This design was run with a modified .lib file in place of the original IHP SG13G2 PDK's. Gate delays, capacitances and power were changed (see the excerpt below), so these are not the results of the original IHP SG13G2. The PDK's .lef, .gds and wire RC files are unchanged.

--- src/rtl/cpu_ctrl_pkg.sv ---
// Shared constants and types for the hardwired CPU control unit:
// opcodes, instruction classes, FSM state codes and the strobe bundle.
package cpu_ctrl_pkg;

  localparam logic [4:0] OpLd   = 5'b00000;
  localparam logic [4:0] OpLdi  = 5'b00001;
  localparam logic [4:0] OpSt   = 5'b00010;
  localparam logic [4:0] OpAdd  = 5'b00011;
  localparam logic [4:0] OpSub  = 5'b00100;
  localparam logic [4:0] OpShr  = 5'b00101;
  localparam logic [4:0] OpShra = 5'b00110;
  localparam logic [4:0] OpShl  = 5'b00111;
  localparam logic [4:0] OpRor  = 5'b01000;
  localparam logic [4:0] OpRol  = 5'b01001;
  localparam logic [4:0] OpAnd  = 5'b01010;
  localparam logic [4:0] OpOr   = 5'b01011;
  localparam logic [4:0] OpAddi = 5'b01100;
  localparam logic [4:0] OpAndi = 5'b01101;
  localparam logic [4:0] OpOri  = 5'b01110;
  localparam logic [4:0] OpMul  = 5'b01111;
  localparam logic [4:0] OpDiv  = 5'b10000;
  localparam logic [4:0] OpNeg  = 5'b10001;
  localparam logic [4:0] OpNot  = 5'b10010;
  localparam logic [4:0] OpBr   = 5'b10011;
  localparam logic [4:0] OpJr   = 5'b10100;
  localparam logic [4:0] OpJal  = 5'b10101;
  localparam logic [4:0] OpIn   = 5'b10110;
  localparam logic [4:0] OpOut  = 5'b10111;
  localparam logic [4:0] OpMfhi = 5'b11000;
  localparam logic [4:0] OpMflo = 5'b11001;
  localparam logic [4:0] OpNop  = 5'b11010;
  localparam logic [4:0] OpHalt = 5'b11011;

  typedef enum logic [3:0] {
    ClsAlu3, ClsAluI, ClsMulDiv, ClsUnary, ClsLd, ClsLdi, ClsSt, ClsBr,
    ClsJr, ClsJal, ClsIn, ClsOut, ClsMfhi, ClsMflo, ClsNop, ClsHalt
  } op_class_e;

  localparam logic [3:0] StRst = 4'd0;
  localparam logic [3:0] StF0  = 4'd1;
  localparam logic [3:0] StFw  = 4'd2;
  localparam logic [3:0] StF1  = 4'd3;
  localparam logic [3:0] StF2  = 4'd4;
  localparam logic [3:0] StE0  = 4'd5;
  localparam logic [3:0] StE1  = 4'd6;
  localparam logic [3:0] StE2  = 4'd7;
  localparam logic [3:0] StE3  = 4'd8;
  localparam logic [3:0] StE4  = 4'd9;
  localparam logic [3:0] StE5  = 4'd10;
  localparam logic [3:0] StE6  = 4'd11;
  localparam logic [3:0] StE7  = 4'd12;
  localparam logic [3:0] StE8  = 4'd13;
  localparam logic [3:0] StHlt = 4'd14;

  typedef struct packed {
    logic pc_out;
    logic mdr_out;
    logic zhigh_out;
    logic zlow_out;
    logic hi_out;
    logic lo_out;
    logic inport_out;
    logic c_out;
    logic pc_in;
    logic ir_in;
    logic mar_in;
    logic mdr_in;
    logic y_in;
    logic zhi_in;
    logic zlo_in;
    logic hi_in;
    logic lo_in;
    logic con_in;
    logic out_port_en;
    logic read;
    logic ram_wr;
    logic inc_pc;
    logic gra;
    logic grb;
    logic grc;
    logic r_in;
    logic r_out;
    logic ba_out;
    logic run;
    logic illegal;
  } ctrl_t;

endpackage

--- src/rtl/cu_opclass_decode.sv ---
// Maps the 5-bit opcode onto its execute class; undefined opcodes decode as
// NOP with the illegal flag raised.
module cu_opclass_decode
  import cpu_ctrl_pkg::*;
(
  input  logic [4:0] opcode,
  output op_class_e  op_class,
  output logic       illegal
);

  always_comb begin
    op_class = ClsNop;
    illegal  = 1'b0;
    case (opcode)
      OpAdd, OpSub, OpShr, OpShra, OpShl, OpRor, OpRol, OpAnd, OpOr: op_class = ClsAlu3;
      OpAddi, OpAndi, OpOri: op_class = ClsAluI;
      OpMul, OpDiv:          op_class = ClsMulDiv;
      OpNeg, OpNot:          op_class = ClsUnary;
      OpLd:                  op_class = ClsLd;
      OpLdi:                 op_class = ClsLdi;
      OpSt:                  op_class = ClsSt;
      OpBr:                  op_class = ClsBr;
      OpJr:                  op_class = ClsJr;
      OpJal:                 op_class = ClsJal;
      OpIn:                  op_class = ClsIn;
      OpOut:                 op_class = ClsOut;
      OpMfhi:                op_class = ClsMfhi;
      OpMflo:                op_class = ClsMflo;
      OpNop:                 op_class = ClsNop;
      OpHalt:                op_class = ClsHalt;
      default:               illegal  = 1'b1;
    endcase
  end

endmodule

--- src/rtl/control_sequencer.sv ---
// Hardwired control sequencer: fetch / per-class execute T-state machine that
// drives every datapath strobe from the registered state and the loaded IR.
module control_sequencer
  import cpu_ctrl_pkg::*;
#(
  parameter int unsigned MEM_LAT = 1
) (
  input  logic        clk,
  input  logic        clr,
  input  logic        stop,
  input  logic [31:0] ir,
  input  logic        con_ff,
  output logic        PCout,
  output logic        MDRout,
  output logic        ZHighout,
  output logic        ZLowout,
  output logic        HIout,
  output logic        LOout,
  output logic        InPortout,
  output logic        Cout,
  output logic        PCin,
  output logic        IRin,
  output logic        MARin,
  output logic        MDRin,
  output logic        Yin,
  output logic        ZHIin,
  output logic        ZLOin,
  output logic        HIin,
  output logic        LOin,
  output logic        CONin,
  output logic        enable_outPort,
  output logic        Read,
  output logic        RAM_wr_enable,
  output logic        IncPC,
  output logic        GRA,
  output logic        GRB,
  output logic        GRC,
  output logic        R_in,
  output logic        R_out,
  output logic        Baout,
  output logic        run,
  output logic        illegal
);

  localparam logic [1:0] WaitInit = (MEM_LAT == 0) ? 2'd0 : 2'(MEM_LAT - 1);

  logic [3:0] state_q, state_d, eff_state;
  logic [1:0] wait_q, wait_d;
  logic       stop_q, stop_d;
  logic       last;
  op_class_e  op_class;
  logic       op_illegal;
  ctrl_t      ctrl;
  logic       unused_ir;

  assign unused_ir = ^ir[26:0];

  cu_opclass_decode u_decode (
    .opcode   (ir[31:27]),
    .op_class (op_class),
    .illegal  (op_illegal)
  );

  // IR only becomes valid in E0, so NOP and HALT resolve there: E0 then acts
  // exactly like the F0 (or HLT) that the instruction would have jumped to.
  always_comb begin
    eff_state = state_q;
    if (state_q == StE0 && !op_illegal) begin
      if (op_class == ClsHalt)     eff_state = StHlt;
      else if (op_class == ClsNop) eff_state = stop_q ? StHlt : StF0;
    end
  end

  always_comb begin
    state_d = eff_state;
    wait_d  = wait_q;
    last    = 1'b0;
    case (eff_state)
      StRst: state_d = StF0;
      StF0: begin
        if (MEM_LAT == 0) state_d = StF1;
        else begin
          state_d = StFw;
          wait_d  = WaitInit;
        end
      end
      StFw: begin
        if (wait_q == 2'd0) state_d = StF1;
        else                wait_d  = wait_q - 2'd1;
      end
      StF1: state_d = StF2;
      StF2: state_d = StE0;
      StE0: begin
        if (op_illegal) last = 1'b1;
        else begin
          case (op_class)
            ClsJr, ClsIn, ClsOut, ClsMfhi, ClsMflo: last = 1'b1;
            default: state_d = StE1;
          endcase
        end
      end
      StE1: begin
        case (op_class)
          ClsUnary, ClsJal: last = 1'b1;
          default: state_d = StE2;
        endcase
      end
      StE2: begin
        case (op_class)
          ClsAlu3, ClsAluI, ClsLdi: last = 1'b1;
          ClsLd: begin
            if (MEM_LAT == 0) state_d = StE4;
            else begin
              state_d = StE3;
              wait_d  = WaitInit;
            end
          end
          default: state_d = StE3;
        endcase
      end
      StE3: begin
        case (op_class)
          ClsLd: begin
            if (wait_q == 2'd0) state_d = StE4;
            else                wait_d  = wait_q - 2'd1;
          end
          ClsSt:   state_d = StE4;
          default: last = 1'b1;
        endcase
      end
      StE4: begin
        if (op_class == ClsLd) state_d = StE5;
        else                   last = 1'b1;
      end
      StE5:             last = 1'b1;
      StHlt:            state_d = StHlt;
      StE6, StE7, StE8: state_d = StF0;
      default:          state_d = StF0;
    endcase
    if (last) state_d = (stop_q || stop) ? StHlt : StF0;
  end

  assign stop_d = stop_q | (stop & (state_q != StRst));

  always_ff @(posedge clk) begin
    if (!clr) begin
      state_q <= StRst;
      wait_q  <= 2'd0;
      stop_q  <= 1'b0;
    end else begin
      state_q <= state_d;
      wait_q  <= wait_d;
      stop_q  <= stop_d;
    end
  end

  always_comb begin
    ctrl     = '0;
    ctrl.run = (eff_state != StRst) && (eff_state != StHlt);
    case (eff_state)
      StF0: begin ctrl.pc_out = 1'b1; ctrl.mar_in = 1'b1; ctrl.inc_pc = 1'b1; end
      StFw: ctrl.read = 1'b1;
      StF1: begin ctrl.read = 1'b1; ctrl.mdr_in = 1'b1; end
      StF2: begin ctrl.mdr_out = 1'b1; ctrl.ir_in = 1'b1; end
      StE0: begin
        if (op_illegal) ctrl.illegal = 1'b1;
        else begin
          case (op_class)
            ClsAlu3, ClsAluI: begin ctrl.grb = 1'b1; ctrl.r_out = 1'b1; ctrl.y_in = 1'b1; end
            ClsMulDiv: begin ctrl.gra = 1'b1; ctrl.r_out = 1'b1; ctrl.y_in = 1'b1; end
            ClsUnary:  begin ctrl.grb = 1'b1; ctrl.r_out = 1'b1; ctrl.zlo_in = 1'b1; end
            ClsLd, ClsLdi, ClsSt: begin
              ctrl.grb = 1'b1; ctrl.r_out = 1'b1; ctrl.ba_out = 1'b1; ctrl.y_in = 1'b1;
            end
            ClsBr:   begin ctrl.gra = 1'b1; ctrl.r_out = 1'b1; ctrl.con_in = 1'b1; end
            ClsJr:   begin ctrl.gra = 1'b1; ctrl.r_out = 1'b1; ctrl.pc_in = 1'b1; end
            ClsJal:  begin ctrl.pc_out = 1'b1; ctrl.grb = 1'b1; ctrl.r_in = 1'b1; end
            ClsIn:   begin ctrl.inport_out = 1'b1; ctrl.gra = 1'b1; ctrl.r_in = 1'b1; end
            ClsOut:  begin ctrl.gra = 1'b1; ctrl.r_out = 1'b1; ctrl.out_port_en = 1'b1; end
            ClsMfhi: begin ctrl.hi_out = 1'b1; ctrl.gra = 1'b1; ctrl.r_in = 1'b1; end
            ClsMflo: begin ctrl.lo_out = 1'b1; ctrl.gra = 1'b1; ctrl.r_in = 1'b1; end
            default: ;
          endcase
        end
      end
      StE1: begin
        case (op_class)
          ClsAlu3:   begin ctrl.grc = 1'b1; ctrl.r_out = 1'b1; ctrl.zlo_in = 1'b1; end
          ClsAluI, ClsLd, ClsLdi, ClsSt: begin ctrl.c_out = 1'b1; ctrl.zlo_in = 1'b1; end
          ClsMulDiv: begin
            ctrl.grb = 1'b1; ctrl.r_out = 1'b1; ctrl.zhi_in = 1'b1; ctrl.zlo_in = 1'b1;
          end
          ClsUnary: begin ctrl.zlow_out = 1'b1; ctrl.gra = 1'b1; ctrl.r_in = 1'b1; end
          ClsBr:    begin ctrl.pc_out = 1'b1; ctrl.y_in = 1'b1; end
          ClsJal:   begin ctrl.gra = 1'b1; ctrl.r_out = 1'b1; ctrl.pc_in = 1'b1; end
          default: ;
        endcase
      end
      StE2: begin
        case (op_class)
          ClsAlu3, ClsAluI, ClsLdi: begin
            ctrl.zlow_out = 1'b1; ctrl.gra = 1'b1; ctrl.r_in = 1'b1;
          end
          ClsMulDiv:    begin ctrl.zlow_out = 1'b1; ctrl.lo_in = 1'b1; end
          ClsLd, ClsSt: begin ctrl.zlow_out = 1'b1; ctrl.mar_in = 1'b1; end
          ClsBr:        begin ctrl.c_out = 1'b1; ctrl.zlo_in = 1'b1; end
          default: ;
        endcase
      end
      StE3: begin
        case (op_class)
          ClsMulDiv: begin ctrl.zhigh_out = 1'b1; ctrl.hi_in = 1'b1; end
          ClsBr:     begin ctrl.zlow_out = con_ff; ctrl.pc_in = con_ff; end
          ClsLd:     ctrl.read = 1'b1;
          ClsSt:     begin ctrl.gra = 1'b1; ctrl.r_out = 1'b1; ctrl.mdr_in = 1'b1; end
          default: ;
        endcase
      end
      StE4: begin
        case (op_class)
          ClsLd:   begin ctrl.read = 1'b1; ctrl.mdr_in = 1'b1; end
          ClsSt:   ctrl.ram_wr = 1'b1;
          default: ;
        endcase
      end
      StE5: begin
        if (op_class == ClsLd) begin
          ctrl.mdr_out = 1'b1; ctrl.gra = 1'b1; ctrl.r_in = 1'b1;
        end
      end
      default: ;
    endcase
  end

  assign PCout          = ctrl.pc_out;
  assign MDRout         = ctrl.mdr_out;
  assign ZHighout       = ctrl.zhigh_out;
  assign ZLowout        = ctrl.zlow_out;
  assign HIout          = ctrl.hi_out;
  assign LOout          = ctrl.lo_out;
  assign InPortout      = ctrl.inport_out;
  assign Cout           = ctrl.c_out;
  assign PCin           = ctrl.pc_in;
  assign IRin           = ctrl.ir_in;
  assign MARin          = ctrl.mar_in;
  assign MDRin          = ctrl.mdr_in;
  assign Yin            = ctrl.y_in;
  assign ZHIin          = ctrl.zhi_in;
  assign ZLOin          = ctrl.zlo_in;
  assign HIin           = ctrl.hi_in;
  assign LOin           = ctrl.lo_in;
  assign CONin          = ctrl.con_in;
  assign enable_outPort = ctrl.out_port_en;
  assign Read           = ctrl.read;
  assign RAM_wr_enable  = ctrl.ram_wr;
  assign IncPC          = ctrl.inc_pc;
  assign GRA            = ctrl.gra;
  assign GRB            = ctrl.grb;
  assign GRC            = ctrl.grc;
  assign R_in           = ctrl.r_in;
  assign R_out          = ctrl.r_out;
  assign Baout          = ctrl.ba_out;
  assign run            = ctrl.run;
  assign illegal        = ctrl.illegal;

endmodule

--- config.mk ---
export PLATFORM = ihp-sg13g2
export DESIGN_NAME = control_sequencer
export DESIGN_NICKNAME = d
export VERILOG_FILES = /design/src/rtl/cpu_ctrl_pkg.sv /design/src/rtl/cu_opclass_decode.sv /design/src/rtl/control_sequencer.sv
export SDC_FILE = /design/constraint.sdc
export NUM_CORES = 1
export LEC_CHECK = 0
export BUFFER_PORTS_ARGS = -buffer_cell sg13g2_buf_2
export CAP_MARGIN = 20
export CELL_PAD_IN_SITES_DETAIL_PLACEMENT = 1
export CELL_PAD_IN_SITES_GLOBAL_PLACEMENT = 2
export CORE_ASPECT_RATIO = 0.7
export CORE_MARGIN = 20
export CORE_UTILIZATION = 30
export DETAILED_ROUTE_END_ITERATION = 7
export LIB_FILES = /design/modified/sg13g2_stdcell_typ_1p20V_25C.lib
export PLACE_DENSITY_LB_ADDON = 0.1
export SYNTH_ARGS = -nofsm -noshare
export SYNTH_HDL_FRONTEND = slang
export SYNTH_HIERARCHICAL = 1
export SYNTH_SLANG_ARGS = --single-unit
--- constraint.sdc ---
create_clock -name clk -period 8.5 [get_ports clk]
set_clock_uncertainty 0.2 [all_clocks]
set_input_delay 0.85 -clock clk [delete_from_list [all_inputs] [get_ports clk]]
set_output_delay 0.85 -clock clk [all_outputs]
set_load 0.02 [all_outputs]
--- ihp-sg13g2_excerpts/config.mk ---
# From ihp-sg13g2/config.mk (excerpt)
# The design's config.mk overrides what is set with ?=.
export DONT_USE_CELLS += \
sg13g2_lgcp_1 \
sg13g2_sighold \
sg13g2_slgcp_1 \
sg13g2_dfrbp_2
export CORE_MARGIN ?= 17.5
export PLACE_DENSITY ?= 0.65
export MIN_ROUTING_LAYER    ?= Metal2
export MAX_ROUTING_LAYER    ?= Metal5
--- ihp-sg13g2_excerpts/tech.lef ---
# From ihp-sg13g2/lef/sg13g2_tech.lef (excerpt)
LAYER Metal1
  TYPE ROUTING ;
  DIRECTION HORIZONTAL ;
  PITCH 0.42 ;
  WIDTH 0.16 ;
END Metal1
LAYER Metal2
  TYPE ROUTING ;
  DIRECTION VERTICAL ;
  PITCH 0.48 ;
  WIDTH 0.20 ;
END Metal2
LAYER Metal3
  TYPE ROUTING ;
  DIRECTION HORIZONTAL ;
  PITCH 0.42 ;
  WIDTH 0.20 ;
END Metal3
LAYER Metal4
  TYPE ROUTING ;
  DIRECTION VERTICAL ;
  PITCH 0.48 ;
  WIDTH 0.20 ;
END Metal4
LAYER Metal5
  TYPE ROUTING ;
  DIRECTION HORIZONTAL ;
  PITCH 0.42 ;
  WIDTH 0.20 ;
END Metal5
# From ihp-sg13g2/lef/sg13g2_stdcell.lef (excerpt)
SITE CoreSite
  CLASS CORE ;
  SIZE 0.48 BY 3.78 ;
END CoreSite
--- ihp-sg13g2_excerpts/setRC.tcl ---
# From ihp-sg13g2/setRC.tcl (excerpt)
# kohm/um and pF/um, for estimates until the routed wires are extracted.
set_layer_rc -layer Metal2 -resistance 2.53519E-03 -capacitance 1.69121E-04
set_layer_rc -layer Metal3 -resistance 1.54329E-03 -capacitance 1.82832E-04
set_layer_rc -layer Metal4 -resistance 6.31424E-04 -capacitance 1.66454E-04
set_layer_rc -layer Metal5 -resistance 6.84051E-04 -capacitance 8.57431E-05
set_wire_rc -signal -resistance 2.07259E-03 -capacitance 1.73072E-04
set_wire_rc -clock -resistance 2.48603E-03 -capacitance 1.44812E-04
--- ihp-sg13g2_excerpts/modified/cells.lib ---
/* modified .lib (not the original values) */
/* An excerpt, not the whole library; the values are the modified ones that the flow read. It holds,
   for a selection of cell families, the type with the most instances after synthesis of the first
   run. Some cells of the worst setup path after synthesis of the first run are included. Some of
   that path's arcs have their delay table, with only the index points near the path's slews and
   loads. Of an arc's conditions, only those that set its delay on the path are kept. The other
   tables are samples, cut to their first index points. Other cells, attributes and tables are
   omitted. */
/* /design/modified/sg13g2_stdcell_typ_1p20V_25C.lib (modified) */
library (sg13g2_stdcell_typ_1p20V_25C) {
  delay_model : table_lookup;
  capacitive_load_unit (1,pf);
  leakage_power_unit : "1pW";
  time_unit : "1ns";
  voltage_unit : "1V";
  nom_voltage : 1.2;
  power_lut_template (POWER_7x7ds1) {
    variable_1 : input_transition_time;
    variable_2 : total_output_net_capacitance;
  }
  lu_table_template (TIMING_DELAY_7x7ds1) {
    variable_1 : input_net_transition;
    variable_2 : total_output_net_capacitance;
  }
  power_lut_template (passive_POWER_7x1ds1) {
    variable_1 : input_transition_time;
  }
  cell (sg13g2_a21oi_1) {
    area : 9.072;
    cell_leakage_power : 56.0937;
    pin (Y) {
      direction : "output";
      function : "!((A1*A2)+B1)";
    }
    pin (A1) {
      direction : "input";
      capacitance : 0.00337559;
    }
    pin (A2) {
      direction : "input";
      capacitance : 0.00341543;
    }
    pin (B1) {
      direction : "input";
      capacitance : 0.00322368;
    }
  }
  cell (sg13g2_a22oi_1) {
    area : 10.8486;
    pin (Y) {
      direction : "output";
      function : "!((A1*A2)+(B1*B2))";
      timing () {
        related_pin : "B1";
        timing_sense : negative_unate;
        timing_type : combinational;
        when : "(A1 * !A2)";
        cell_rise (TIMING_DELAY_7x7ds1) {
          index_1 ("0.0186, 0.0966");
          index_2 ("0.001, 0.0234");
          values ( \
            "0.0815274, 0.270678", \
            "0.125259, 0.322075" \
          );
        }
      }
    }
    pin (A1) {
      direction : "input";
      capacitance : 0.00347604;
    }
    pin (A2) {
      direction : "input";
      capacitance : 0.00346717;
    }
    pin (B1) {
      direction : "input";
      capacitance : 0.00340241;
    }
    pin (B2) {
      direction : "input";
      capacitance : 0.00337724;
    }
  }
  cell (sg13g2_and2_1) {
    area : 9.072;
    cell_leakage_power : 59.1723;
    pin (X) {
      direction : "output";
      function : "(A*B)";
      timing () {
        related_pin : "A";
        timing_sense : positive_unate;
        timing_type : combinational;
        cell_rise (TIMING_DELAY_7x7ds1) {
          index_1 ("0.0186, 0.0966");
          index_2 ("0.001, 0.0234");
          values ( \
            "0.101435, 0.206675", \
            "0.150685, 0.257415" \
          );
        }
      }
    }
    pin (A) {
      direction : "input";
      capacitance : 0.00302565;
    }
    pin (B) {
      direction : "input";
      capacitance : 0.00301798;
    }
  }
  cell (sg13g2_buf_16) {
    area : 45.36;
    pin (X) {
      direction : "output";
      function : "A";
      timing () {
        related_pin : "A";
        timing_sense : positive_unate;
        timing_type : combinational;
        cell_fall (TIMING_DELAY_7x7ds1) {
          index_1 ("0.0186, 0.0966, 0.174");
          index_2 ("0.001, 0.3744");
          values ( \
            "0.0845847, 0.17361", \
            "0.13421, 0.22497", \
            "0.16716, 0.260655" \
          );
        }
      }
    }
    pin (A) {
      direction : "input";
      capacitance : 0.0161974;
    }
  }
  cell (sg13g2_buf_8) {
    area : 23.5872;
    cell_leakage_power : 332.491;
    pin (X) {
      direction : "output";
      function : "A";
    }
    pin (A) {
      direction : "input";
      capacitance : 0.00813749;
    }
  }
  cell (sg13g2_dfrbpq_1) {
    area : 48.9888;
    cell_leakage_power : 331.835;
    pin (Q) {
      direction : "output";
      function : "IQ";
      timing () {
        related_pin : "CLK";
        timing_sense : non_unate;
        timing_type : rising_edge;
        cell_rise (TIMING_DELAY_7x7ds1) {
          index_1 ("0.0186, 0.0966");
          index_2 ("0.001, 0.0234, 0.039");
          values ( \
            "0.193827, 0.274729, 0.328441", \
            "0.240415, 0.32203, 0.375886" \
          );
        }
      }
    }
    pin (CLK) {
      direction : "input";
      capacitance : 0.00365598;
      internal_power () {
        rise_power (passive_POWER_7x1ds1) {
          index_1 ("0.0186, 0.0966, 0.174");
          values ( \
            "0.00762229, 0.00735574, 0.00737396" \
          );
        }
      }
    }
    pin (D) {
      direction : "input";
      capacitance : 0.0018739;
    }
    pin (RESET_B) {
      direction : "input";
      capacitance : 0.00671439;
    }
    ff (IQ,IQN) {
      clear : "RESET_B'";
      clocked_on : "CLK";
      next_state : "D";
    }
  }
  cell (sg13g2_inv_1) {
    area : 5.4432;
    cell_leakage_power : 28.3514;
    pin (Y) {
      direction : "output";
      function : "!(A)";
      timing () {
        related_pin : "A";
        timing_sense : negative_unate;
        timing_type : combinational;
        cell_rise (TIMING_DELAY_7x7ds1) {
          index_1 ("0.0186, 0.0966, 0.174");
          index_2 ("0.001, 0.0234, 0.039");
          values ( \
            "0.0197421, 0.081501, 0.123012", \
            "0.0382401, 0.122284, 0.165448", \
            "0.0474809, 0.154589, 0.202788" \
          );
        }
      }
    }
    pin (A) {
      direction : "input";
      capacitance : 0.00295347;
    }
  }
  cell (sg13g2_mux2_1) {
    area : 18.144;
    cell_leakage_power : 133.023;
    pin (X) {
      direction : "output";
      function : "(!S*A0)+(S*A1)";
      timing () {
        related_pin : "A1";
        timing_sense : positive_unate;
        timing_type : combinational;
        cell_fall (TIMING_DELAY_7x7ds1) {
          index_1 ("0.0186, 0.0966");
          index_2 ("0.001, 0.0234");
          values ( \
            "0.179438, 0.317771", \
            "0.238049, 0.378208" \
          );
        }
      }
    }
    pin (A0) {
      direction : "input";
      capacitance : 0.00339227;
    }
    pin (A1) {
      direction : "input";
      capacitance : 0.00351922;
    }
    pin (S) {
      direction : "input";
      capacitance : 0.00616138;
    }
  }
  cell (sg13g2_nand2_1) {
    area : 7.2576;
    cell_leakage_power : 38.1854;
    pin (Y) {
      direction : "output";
      function : "!(A*B)";
      internal_power () {
        related_pin : "B";
        rise_power (POWER_7x7ds1) {
          index_1 ("0.0186, 0.0966");
          index_2 ("0.001, 0.0234");
          values ( \
            "0.00128516, 0.00138236", \
            "0.00118465, 0.00129268" \
          );
        }
      }
    }
    pin (A) {
      direction : "input";
      capacitance : 0.00343426;
    }
    pin (B) {
      direction : "input";
      capacitance : 0.00354396;
    }
  }
  cell (sg13g2_nand4_1) {
    area : 10.8864;
    pin (Y) {
      direction : "output";
      function : "!(A*B*C*D)";
      timing () {
        related_pin : "B";
        timing_sense : negative_unate;
        timing_type : combinational;
        cell_fall (TIMING_DELAY_7x7ds1) {
          index_1 ("0.0966, 0.174");
          index_2 ("0.001, 0.0234");
          values ( \
            "0.165078, 0.478082", \
            "0.196411, 0.529712" \
          );
        }
      }
    }
    pin (A) {
      direction : "input";
      capacitance : 0.00341653;
    }
    pin (B) {
      direction : "input";
      capacitance : 0.0035823;
    }
    pin (C) {
      direction : "input";
      capacitance : 0.00360459;
    }
    pin (D) {
      direction : "input";
      capacitance : 0.00356921;
    }
  }
  cell (sg13g2_nor2_1) {
    area : 7.2576;
    cell_leakage_power : 60.5342;
    pin (Y) {
      direction : "output";
      function : "!(A+B)";
    }
    pin (A) {
      direction : "input";
      capacitance : 0.00407451;
    }
    pin (B) {
      direction : "input";
      capacitance : 0.00391154;
    }
  }
  cell (sg13g2_nor4_2) {
    area : 21.7728;
    pin (Y) {
      direction : "output";
      function : "!(A+B+C+D)";
      timing () {
        related_pin : "A";
        timing_sense : negative_unate;
        timing_type : combinational;
        cell_rise (TIMING_DELAY_7x7ds1) {
          index_1 ("0.0186, 0.0966, 0.174");
          index_2 ("0.001, 0.0468");
          values ( \
            "0.162358, 0.563726", \
            "0.199524, 0.601695", \
            "0.223838, 0.630215" \
          );
        }
      }
    }
    pin (A) {
      direction : "input";
      capacitance : 0.0077169;
    }
    pin (B) {
      direction : "input";
      capacitance : 0.00766099;
    }
    pin (C) {
      direction : "input";
      capacitance : 0.00760056;
    }
    pin (D) {
      direction : "input";
      capacitance : 0.00741552;
    }
  }
  cell (sg13g2_o21ai_1) {
    area : 9.072;
    cell_leakage_power : 98.7792;
    pin (Y) {
      direction : "output";
      function : "!((A1+A2)*B1)";
      timing () {
        related_pin : "A1";
        timing_sense : negative_unate;
        timing_type : combinational;
        cell_rise (TIMING_DELAY_7x7ds1) {
          index_1 ("0.0186, 0.0966, 0.174");
          index_2 ("0.001, 0.0234");
          values ( \
            "0.0929097, 0.310842", \
            "0.132534, 0.355884", \
            "0.158299, 0.394433" \
          );
        }
      }
      internal_power () {
        related_pin : "B1";
        rise_power (POWER_7x7ds1) {
          index_1 ("0.0186, 0.0966, 0.174");
          index_2 ("0.001, 0.0234");
          values ( \
            "0.00119104, 0.00155222", \
            "0.00108318, 0.00138622", \
            "0.00118746, 0.00128449" \
          );
        }
      }
    }
    pin (A1) {
      direction : "input";
      capacitance : 0.00418072;
    }
    pin (A2) {
      direction : "input";
      capacitance : 0.00414234;
    }
    pin (B1) {
      direction : "input";
      capacitance : 0.00397994;
    }
  }
  cell (sg13g2_or2_1) {
    area : 9.072;
    cell_leakage_power : 68.937;
    pin (X) {
      direction : "output";
      function : "(A+B)";
      timing () {
        related_pin : "A";
        timing_sense : positive_unate;
        timing_type : combinational;
        cell_rise (TIMING_DELAY_7x7ds1) {
          index_1 ("0.0186, 0.0966");
          index_2 ("0.001, 0.0234, 0.039");
          values ( \
            "0.0800407, 0.173724, 0.235399", \
            "0.132813, 0.22724, 0.28899" \
          );
        }
      }
    }
    pin (A) {
      direction : "input";
      capacitance : 0.00338219;
    }
    pin (B) {
      direction : "input";
      capacitance : 0.00314705;
    }
  }
  cell (sg13g2_tiehi) {
    area : 7.2576;
    cell_leakage_power : 24.9684;
    pin (L_HI) {
      direction : "output";
      function : "1";
    }
  }
  cell (sg13g2_xnor2_1) {
    area : 14.5152;
    cell_leakage_power : 142.18;
    pin (Y) {
      direction : "output";
      function : "!(A^B)";
      timing () {
        related_pin : "A";
        timing_sense : non_unate;
        timing_type : combinational;
        cell_rise (TIMING_DELAY_7x7ds1) {
          index_1 ("0.0186, 0.0966, 0.174");
          index_2 ("0.001, 0.0234, 0.039");
          values ( \
            "0.0984569, 0.337411, 0.500188", \
            "0.148307, 0.395635, 0.559071", \
            "0.179275, 0.445924, 0.610772" \
          );
        }
      }
    }
    pin (A) {
      direction : "input";
      capacitance : 0.00517205;
    }
    pin (B) {
      direction : "input";
      capacitance : 0.00468125;
    }
  }
}
Results with the modified .lib:
[Use of the excerpt's cells after synthesis of the first run]
Cells by type
  nand2_1: number 26, total area 188.7 µm²
  o21ai_1: number 23, total area 208.7 µm²
  nor2_1: number 22, total area 159.7 µm²
  a21oi_1: number 18, total area 163.3 µm²
  and2_1: number 10, total area 90.7 µm²
  or2_1: number 9, total area 81.6 µm²
  dfrbpq_1: number 7, total area 342.9 µm²
  inv_1: number 7, total area 38.1 µm²
  buf_8: number 6, total area 141.5 µm²
  a22oi_1: number 5, total area 54.2 µm²
  nand4_1: number 4, total area 43.5 µm²
  mux2_1: number 3, total area 54.4 µm²
  nor4_2: number 2, total area 43.5 µm²
  buf_16: number 1, total area 45.4 µm²
  xnor2_1: number 1, total area 14.5 µm²
  tiehi: number 1, total area 7.3 µm²
  other types (19): number 81, total area 832.8 µm²
  all cells: number 226, total area 2510.9 µm²

[Cell delays on the worst setup path before layout of the first run]
OpenSTA, ideal clock, no wires.
Start of the path
  kind: in2out
  arrival at the input port: 0.8500 ns
Arcs
  buf_16: pins A->X, edges fall->fall, slew at the input 0.0000 ns, output load 0.0333 pF, cell delay 0.0804 ns
  mux2_1: pins A1->X, edges fall->fall, slew at the input 0.0289 ns, output load 0.0032 pF, cell delay 0.2011 ns
  a22oi_1: pins B1->Y, edges fall->rise, slew at the input 0.0668 ns, output load 0.0068 pF, cell delay 0.1587 ns
  nand2b_2: pins B->Y, edges rise->fall, slew at the input 0.1456 ns, output load 0.0080 pF, cell delay 0.1308 ns
  buf_8: pins A->X, edges fall->fall, slew at the input 0.0979 ns, output load 0.0393 pF, cell delay 0.1533 ns
  nor4_2: pins A->Y, edges fall->rise, slew at the input 0.0437 ns, output load 0.0037 pF, cell delay 0.1981 ns
  nand4_1: pins D->Y, edges rise->fall, slew at the input 0.1446 ns, output load 0.0099 pF, cell delay 0.3284 ns
  nand2_2: pins B->Y, edges fall->rise, slew at the input 0.2551 ns, output load 0.0166 pF, cell delay 0.1917 ns
  nand4_1: pins B->Y, edges rise->fall, slew at the input 0.1485 ns, output load 0.0103 pF, cell delay 0.3217 ns
  nand2b_1: pins B->Y, edges fall->rise, slew at the input 0.2962 ns, output load 0.0200 pF, cell delay 0.3253 ns
At the end point
  arrival: 2.9396 ns
  data required time: 7.4500 ns
  path slack: 4.5104 ns

Results with the modified .lib:
==> impl_metrics.yaml, run 1 <==
run_status:
  status: "complete, no violations"
floorplanning:
  well_tap_count: 0
  std_cell_rows: 19
  dieArea_um2: 17400
  io_pins: 66
  core_area_um2: 7830
  start_util: 0.321
  die_w_um: 149
  fp.dieH_um: 117
clock_tree:
  tritoncts: "done"
  post-cts-setup-buffer-count: 0
  clk_pin_slew_ns: 0.05
  cts.htree.levels: 1
  clk_latency_ns: 0.22
  postCtsHoldBufs: 0
  ctsResizeCount: 0
  clock-sinks: 7
  cts_buffers: 3
  cts.path.max_buffers: 2
  root_buffer: "buf_4"
route:
  route.metal4.wl_um: 12
  vias: 1639
  avgViaCountPerCell: 6.03
  wire_per_inst_um: 26.2
  antenna_left: 0
  drt_iter0_drc: 46
  routed_wl_um: 7140
  drc: 0
  wl_metal2_um: 3180
  drt_first_pass_iters: 4
  dr_wl_metal3_um: 3940
sta:
  hold_slack_ns: 0.222
  fin_ws_ns: 3.66
  finalSetupViolations: 0
  fin_tns_setup_ns: 0
  rsz0062_at_grt: "false"
  drv_fanout: 0
  drv_slew: 0
  finalCritPeriodShare: 0.569
  max_freq_mhz: 207
  worst_pin_slew_ns: 0.541
  finalHoldViolCount: 0
  min_period_ns: 4.84
  maxSlewHeadroom: 0.784
synthesis:
  netlist-cell-type-count: 35
  avgSynthCellArea_um2: 11.1
  syn_inst: 226
  ys_seq_area_frac: 0.137
  ys_ff_latch: 7
  synth_area_um2: 2510
  ys_warn_count: 4
cells_and_area:
  syn_to_final_growth_pct: 11.3
  layout.nets: 309
  layout-drive-gt1-share: 0.202
  post-route-util: 0.357
  antenna_cells: 0
power:
  power_density_nw_per_um2: 72.2
  swShare: 0.543
  ir_drop_mv: 0.877
  clkPwrFrac: 0.112
  seqPwrFrac: 0.232
  cellLeakagePower_uw: 0.133
  p_sw_uw: 110
  p_int_uw: 92.0
  combinationalPowerShare: 0.656
worst_setup_path:
  critPathKind: "primary input to output pin"
  crit_family: "simple AND/OR/NAND/NOR gates"
  max_stage_delay_ns: 0.57
  cp_num_buf_inv: 3
  cp_slowest_cell: "nand4_1"
  end_kind: "output pin"
  critical_path_arrival_ns: 3.79
  required_ns: 7.45
  reg2reg_from: "state_q[3]"
  startpoint: "ir[31]"
  critPathLaunchType: "primary input"
  worstPathCellList: "buf_2, buf_1, nand3_1, o21ai_1, a21o_1, and2_1, nand4_1, nand2_2, nand4_1, nand2b_1, buf_2"
  crit_fanout: 8
hold_path:
  min_from: "wait_q[1]"
  hp-class: "flop to flop"
placed_design:
  numPortBuffers: 38
  gp_routability_congestion: 0.490
  dp_hpwl_um: 6070
  dp_slack_ns: 3.70
grt:
  grt_pass1_vias: 1832
  overflow: 0
  antenna_found_initial: 0
  grt_pass1_wl_um: 11300
  grt_start_max_net_pins: 9
  grt_usage: 0.0549
flow_run:
  maxCapViolations: 0
[placed cells by master (no fill, tap or decap), drive strengths merged, types with 9 or more instances in the layout]
master	instances
nand2	28
a21oi	19
nor3	13
o21ai	23
nand2b	17
and2	10
buf	57
nor2	24
or2	9
nor2b	12
[metal layers]
layer | global-route usage | share of wire | up-vias
Metal3 | 0.110 | 0.55 | 6
Metal4 | 0 | 0.0017 | 0
Metal2 | 0.109 | 0.45 | 766
Metal1 | - | - | 867
Metal5 | 0 | 0 | -
[worst paths after layout]
kind                     end  slack [ns]  cells after the start
setup / recovery        R_in        3.66                     11
setup reg to reg  state_q[0]        5.69                      8
hold reg to reg    wait_q[1]        0.22                      2
hold / removal     wait_q[1]        0.22                      2
[power by group through the flow]
stage	Sequential (uW)	Combinational, uW	Clock (uW)
2_1_floorplan	42.3	106	0
6_report	46.9	132	22.6
4_1_cts	47.2	133	23.2
3_3_place_gp	47.9	132	0
5_1_grt	47.9	146	25.3
3_5_place_dp	47.6	133	0
[flip-flops by register name (all words and copies together) (netlist names)]
name / count
stop_q: 1
state_q: 4
wait_q: 2
[final cells by class]
type	count	area, um^2
timing repair buffer	53	454
multi-input combinational	194	1850
fill	630	5030
clock buffer	4	58.1
inverter	7	38.1
tie	7	50.8
sequential	7	343
[kinds of logic after synthesis]
logic type | after synthesis | synth area share
buffers and inverters | 24 | 0.124
and+or+nand+nor | 134 | 0.483
other | 1 | 0.00289
muxes | 4 | 0.0296
AOI/OAI and AO/OA | 55 | 0.219
xor gates and xnor gates | 1 | 0.00578
DFF | 7 | 0.137
[stage by stage]
stage | power, uW | std cells | area (um^2)
after detailed placement | 180 | 268 | 2740
after CTS | 204 | 272 | 2790
after global placement | 180 | 268 | 2740
after global routing | 219 | 272 | 2790
after floorplan | 148 | 232 | 2550
final | 202 | 272 | 2790
[cell usage after synthesis]
master	n	share of area
a21o_1	4	0.020
a21oi_1	18	0.065
a21oi_2	1	0.0058
a221oi_1	4	0.023
a22oi_1	5	0.022
and2_1	10	0.036
and3_1	1	0.0051
buf_1	6	0.017
buf_16	1	0.018
buf_2	3	0.011
buf_4	1	0.0058
buf_8	6	0.056
dfrbpq_1	7	0.14
inv_1	7	0.015
mux2_1	3	0.022
mux2_2	1	0.0079
nand2_1	26	0.075
nand2_2	2	0.0087
nand2b_1	13	0.047
nand2b_2	4	0.023
nand3_1	8	0.029
nand3b_1	1	0.0051
nand4_1	4	0.017
nor2_1	22	0.064
nor2_2	2	0.0087
nor2b_1	11	0.040
nor2b_2	1	0.0051
nor3_1	13	0.047
nor4_1	4	0.017
nor4_2	2	0.017
o21ai_1	23	0.083
or2_1	9	0.033
or3_1	1	0.0051
tiehi	1	0.0029
xnor2_1	1	0.0058
[worst register-to-register path: cells and delay by family (launching register included)]
family                 cells  stage delay (ns)
AND/OR/NAND/NOR            4             1.18
buffers and inverters      2             0.53
AO/OA/AOI/OAI              2             0.46
flip-flops                 1             0.27
Power figures use the tool's default switching activity.
==> run 2: changes to the inputs <==
--- a/config.mk
+++ b/config.mk
@@ -11,7 +11,7 @@
 export CELL_PAD_IN_SITES_GLOBAL_PLACEMENT = 2
 export CORE_ASPECT_RATIO = 0.7
 export CORE_MARGIN = 20
-export CORE_UTILIZATION = 30
+export CORE_UTILIZATION = 25
 export DETAILED_ROUTE_END_ITERATION = 7
 export LIB_FILES = /design/modified/sg13g2_stdcell_typ_1p20V_25C.lib
 export PLACE_DENSITY_LB_ADDON = 0.1
==> constraint.sdc (replaced) <==
create_clock -name clk -period 3.88 [get_ports clk]
set_clock_uncertainty 0.2 [all_clocks]
set_input_delay 0.388 -clock clk [delete_from_list [all_inputs] [get_ports clk]]
set_output_delay 0.388 -clock clk [all_outputs]
set_load 0.02 [all_outputs]
Results with the modified .lib:
==> impl_metrics.yaml, run 2 (synthesis gave the netlist of run 1 again) <==
placed_design:
  gp_routability_congestion: 0.498
  numPortBuffers: 38
  dp_slack_ns: 0.249
  dp_hpwl_um: 6410
hold_path:
  hold_end: "wait_q[1]"
  hp-class: "primary input to flop"
  min_from: "clr"
  min_path_cells: 3
cells_and_area:
  antenna_cells: 0
  largest_reg_flops: 4
  syn_to_final_growth_pct: 13.3
  most-common-layout-cells: "buf_2 (38), nand2_1 (26), o21ai_1 (23)"
  layout-drive-gt1-share: 0.197
  reg_top3: "state_q (4), wait_q (2), stop_q (1)"
  top_register: "state_q"
  final_common_cell: "buf_2"
  layout.nets: 316
clock_tree:
  cts.path.max_buffers: 2
  tritoncts: "done"
  cts.htree.levels: 1
  clk_latency_ns: 0.23
  post-cts-setup-buffer-count: 0
  ctsResizeCount: 0
  root_buffer: "buf_4"
  clock-sinks: 7
  clk_pin_slew_ns: 0.05
  postCtsHoldBufs: 0
  cts_buffers: 3
sta:
  finalHoldViolCount: 0
  worst_pin_slew_ns: 0.495
  fin_ws_ns: 0.276
  rsz0062_at_grt: "false"
  maxSlewHeadroom: 0.803
  drv_fanout: 0
  min_period_ns: 3.60
  finalSetupViolations: 0
  max_freq_mhz: 277
  finalCritPeriodShare: 0.929
  drv_slew: 0
  fin_tns_setup_ns: 0
worst_setup_path:
  crit_fanout: 8
  critPathLaunchType: "primary input"
  reg2reg_from: "state_q[1]"
  end_kind: "output pin"
  critPathKind: "primary input to output pin"
  critical_path_arrival_ns: 3.02
  ff2ff_path_depth: 7
  reg2reg_setup_slack_ns: 1.47
  required_ns: 3.29
  r2r_end: "wait_q[0]"
power:
  p_total_uw: 446
  ir_drop_mv: 1.37
  cellLeakagePower_uw: 0.175
  power_density_nw_per_um2: 157
route:
  avgViaCountPerCell: 6.00
  drc: 0
  routed_wl_um: 7470
  antenna_left: 0
  wire_per_inst_um: 26.8
  drt_iter0_drc: 72
  vias: 1674
  drt_first_pass_iters: 4
grt:
  overflow: 0
  grt_start_max_net_pins: 9
  grt_usage: 0.0512
  antenna_found_initial: 0
  grt_pass1_wl_um: 11800
  grt_pass1_vias: 1871
floorplanning:
  die_w_um: 160
  start_util: 0.265
  io_pins: 66
  well_tap_count: 0
  std_cell_rows: 21
  fp.dieH_um: 124
  core_area_um2: 9490
  dieArea_um2: 19800
flow_run:
  maxCapViolations: 0
run_status:
  status: "complete, no violations"
==> run 2: stage by stage <==
step                      cells  hold slack (ns)  cell area [um^2]   util
after floorplan             232            0.170              2550      -
after global placement      275            0.218              2790  0.294
after detailed placement    275            0.225              2790  0.294
after CTS                   279            0.212              2840  0.300
after global routing        279            0.223              2840  0.300
final                       279            0.215              2840  0.300
==> run 2: area by class of cell <==
type / instances / area [um^2]
clock buffers: 4 / 58.1
fillers: 762 / 6640
tie cells: 7 / 50.8
inverters: 7 / 38.1
flip-flops and latches: 7 / 343
repair buffers: 60 / 504
multi-input cells: 194 / 1850
==> run 2: worst max path at each step <==
stage,slack (ns),endpoint,start
after global routing,0.03,R_in,ir[31]
after CTS,0.25,R_in,ir[31]
final,0.28,R_in,ir[31]
after global placement,0.30,GRA,ir[28]
after floorplan,0.81,MDRout,ir[31]
after detailed placement,0.25,R_in,ir[31]
==> run 2: worst max-delay path: stages <==
cell      delay [ns]
buf_2           0.12
buf_1           0.16
o21ai_1         0.16
nand3_1         0.45
and2_1          0.35
and2_1          0.32
nor2b_2         0.34
a21oi_1         0.21
o21ai_1         0.17
nand2b_1        0.19
buf_2           0.17
==> run 2: metal layers <==
layer / vias up / wire, um / track usage
Metal1: 877 / - / -
Metal2: 791 / 3240 / 0.0992
Metal3: 6 / 4210 / 0.104
Metal4: 0 / 17 / 0
Metal5: - / 0 / 0
==> run 2: report_power, final <==
part | switching, uW | internal, uW
logic | 205 | 88.9
registers | 15.9 | 84.1
clock network | 21.8 | 30.4
==> run 3: changes to the inputs <==
--- a/config.mk
+++ b/config.mk
@@ -7,14 +7,11 @@
 export LEC_CHECK = 0
 export BUFFER_PORTS_ARGS = -buffer_cell sg13g2_buf_2
 export CAP_MARGIN = 20
-export CELL_PAD_IN_SITES_DETAIL_PLACEMENT = 1
-export CELL_PAD_IN_SITES_GLOBAL_PLACEMENT = 2
-export CORE_ASPECT_RATIO = 0.7
 export CORE_MARGIN = 20
-export CORE_UTILIZATION = 25
+export CORE_UTILIZATION = 47
 export DETAILED_ROUTE_END_ITERATION = 7
 export LIB_FILES = /design/modified/sg13g2_stdcell_typ_1p20V_25C.lib
-export PLACE_DENSITY_LB_ADDON = 0.1
+export PLACE_DENSITY = 0.79
 export SYNTH_ARGS = -nofsm -noshare
 export SYNTH_HDL_FRONTEND = slang
 export SYNTH_HIERARCHICAL = 1
Results with the modified .lib:
==> impl_metrics.yaml, run 3 (synthesis gave the netlist of run 1 again) <==
run_status:
  status: "complete, no violations"
worst_setup_path:
  end_kind: "output pin"
  cp_slowest_cell: "nand4_1"
  cp_num_buf_inv: 3
  max_stage_delay_ns: 0.54
  worstPathCellList: "buf_2, buf_1, nand3_1, o21ai_1, a21o_1, and2_1, nand4_1, nand2_2, nand4_1, nand2b_1, buf_2"
  crit_family: "simple AND/OR/NAND/NOR gates"
  critPathKind: "primary input to output pin"
  required_ns: 3.29
  crit_fanout: 7
  critical_path_arrival_ns: 3.08
  critPathLaunchType: "primary input"
grt:
  grt_start_max_net_pins: 9
  overflow: 0
  metal4_usage: 0
  grt_pass1_wl_um: 9330
  antenna_found_initial: 0
  busiest_layer: "Metal2"
  grt_pass1_vias: 1633
  metal2_usage: 0.157
  grt_usage: 0.0629
  use_metal3: 0.102
clock_tree:
  tritoncts: "done"
  post-cts-setup-buffer-count: 0
  cts.htree.levels: 1
  ctsResizeCount: 0
  clock-sinks: 7
  cts_buffers: 3
  clk_latency_ns: 0.23
  cts.path.max_buffers: 2
  postCtsHoldBufs: 0
  root_buffer: "buf_4"
  clk_pin_slew_ns: 0.05
floorplanning:
  core_area_um2: 4930
  die_w_um: 113
  well_tap_count: 0
  std_cell_rows: 18
  fp.dieH_um: 113
  dieArea_um2: 12800
  io_pins: 66
  start_util: 0.509
route:
  wire_per_inst_um: 21.0
  drc: 0
  vias: 1641
  routed_wl_um: 5770
  avgViaCountPerCell: 5.97
  antenna_left: 0
  drt_first_pass_iters: 4
  drt_iter0_drc: 95
sta:
  maxSlewHeadroom: 0.800
  rsz0062_at_grt: "false"
  drv_slew: 0
  worst_pin_slew_ns: 0.502
  finalHoldViolCount: 0
  fin_tns_setup_ns: 0
  finalCritPeriodShare: 0.946
  min_period_ns: 3.67
  finalSetupViolations: 0
  fin_ws_ns: 0.208
  drv_fanout: 0
  max_freq_mhz: 272
power:
  power_density_nw_per_um2: 153
  p_total_uw: 430
  cellLeakagePower_uw: 0.0647
  ir_drop_mv: 1.72
flow_run:
  maxCapViolations: 0
hold_path:
  hp-class: "primary input to flop"
cells_and_area:
  largest_reg_flops: 4
  antenna_cells: 0
  layout.nets: 312
  syn_to_final_growth_pct: 12.1
  final_common_cell: "buf_2"
  reg_top3: "state_q (4), wait_q (2), stop_q (1)"
  layout-drive-gt1-share: 0.200
  most-common-layout-cells: "buf_2 (38), nand2_1 (26), o21ai_1 (23)"
  top_register: "state_q"
placed_design:
  dp_slack_ns: 0.273
  gp_routability_congestion: 0.492
  dp_hpwl_um: 4820
  numPortBuffers: 38
-- run 3: changes by cell type in the layout (fill, tap and decap cells not counted), sizes merged --
cell	before	now
buf	64	60
-- run 3: stage by stage --
step / cell area [um^2] / util / std cells / hold WS [ns]
after floorplan: 2550 / - / 232 / 0.170
after global placement: 2760 / 0.559 / 271 / 0.206
after detailed placement: 2760 / 0.559 / 271 / 0.213
after CTS: 2820 / 0.571 / 275 / 0.201
after global routing: 2820 / 0.571 / 275 / 0.207
final: 2820 / 0.571 / 275 / 0.207
-- run 3: area by class of cell --
type                       count  area (um^2)
clock buffer                   4         58.1
fill                         324         2120
tie                            7         50.8
inverter                       7         38.1
timing repair buffer          56          475
multi-input combinational    194         1850
sequential                     7          343
-- run 3: where the power goes --
group / switching [uW] / internal [uW]
registers: 18.6 / 84.2
clock network: 19.6 / 30.3
logic: 189 / 88.0
total: 228 / 203
-- run 3: per-layer routing --
metal   vias up  wire length [um]
Metal5        -                 0
Metal2      734              2980
Metal3       35              2680
Metal1      872                 -
Metal4        0               118
-- run 3: path summary, 6_finish.rpt --
path | endpoint | startpoint | slack [ns] | cells after the start
worst max-delay path | R_in | ir[31] | 0.21 | 11
worst min-delay path | wait_q[1] | clr | 0.21 | 3
worst max register to register | wait_q[0] | state_q[3] | 1.48 | 7
worst min register to register | wait_q[1] | wait_q[1] | 0.23 | 2
-- run 3: worst min-delay path, delay by kind of cell --
family,cells,cell delay [ns]
AOI/OAI and AO/OA,1,0.05
buffers and inverters,1,0.08
and+or+nand+nor,1,0.07
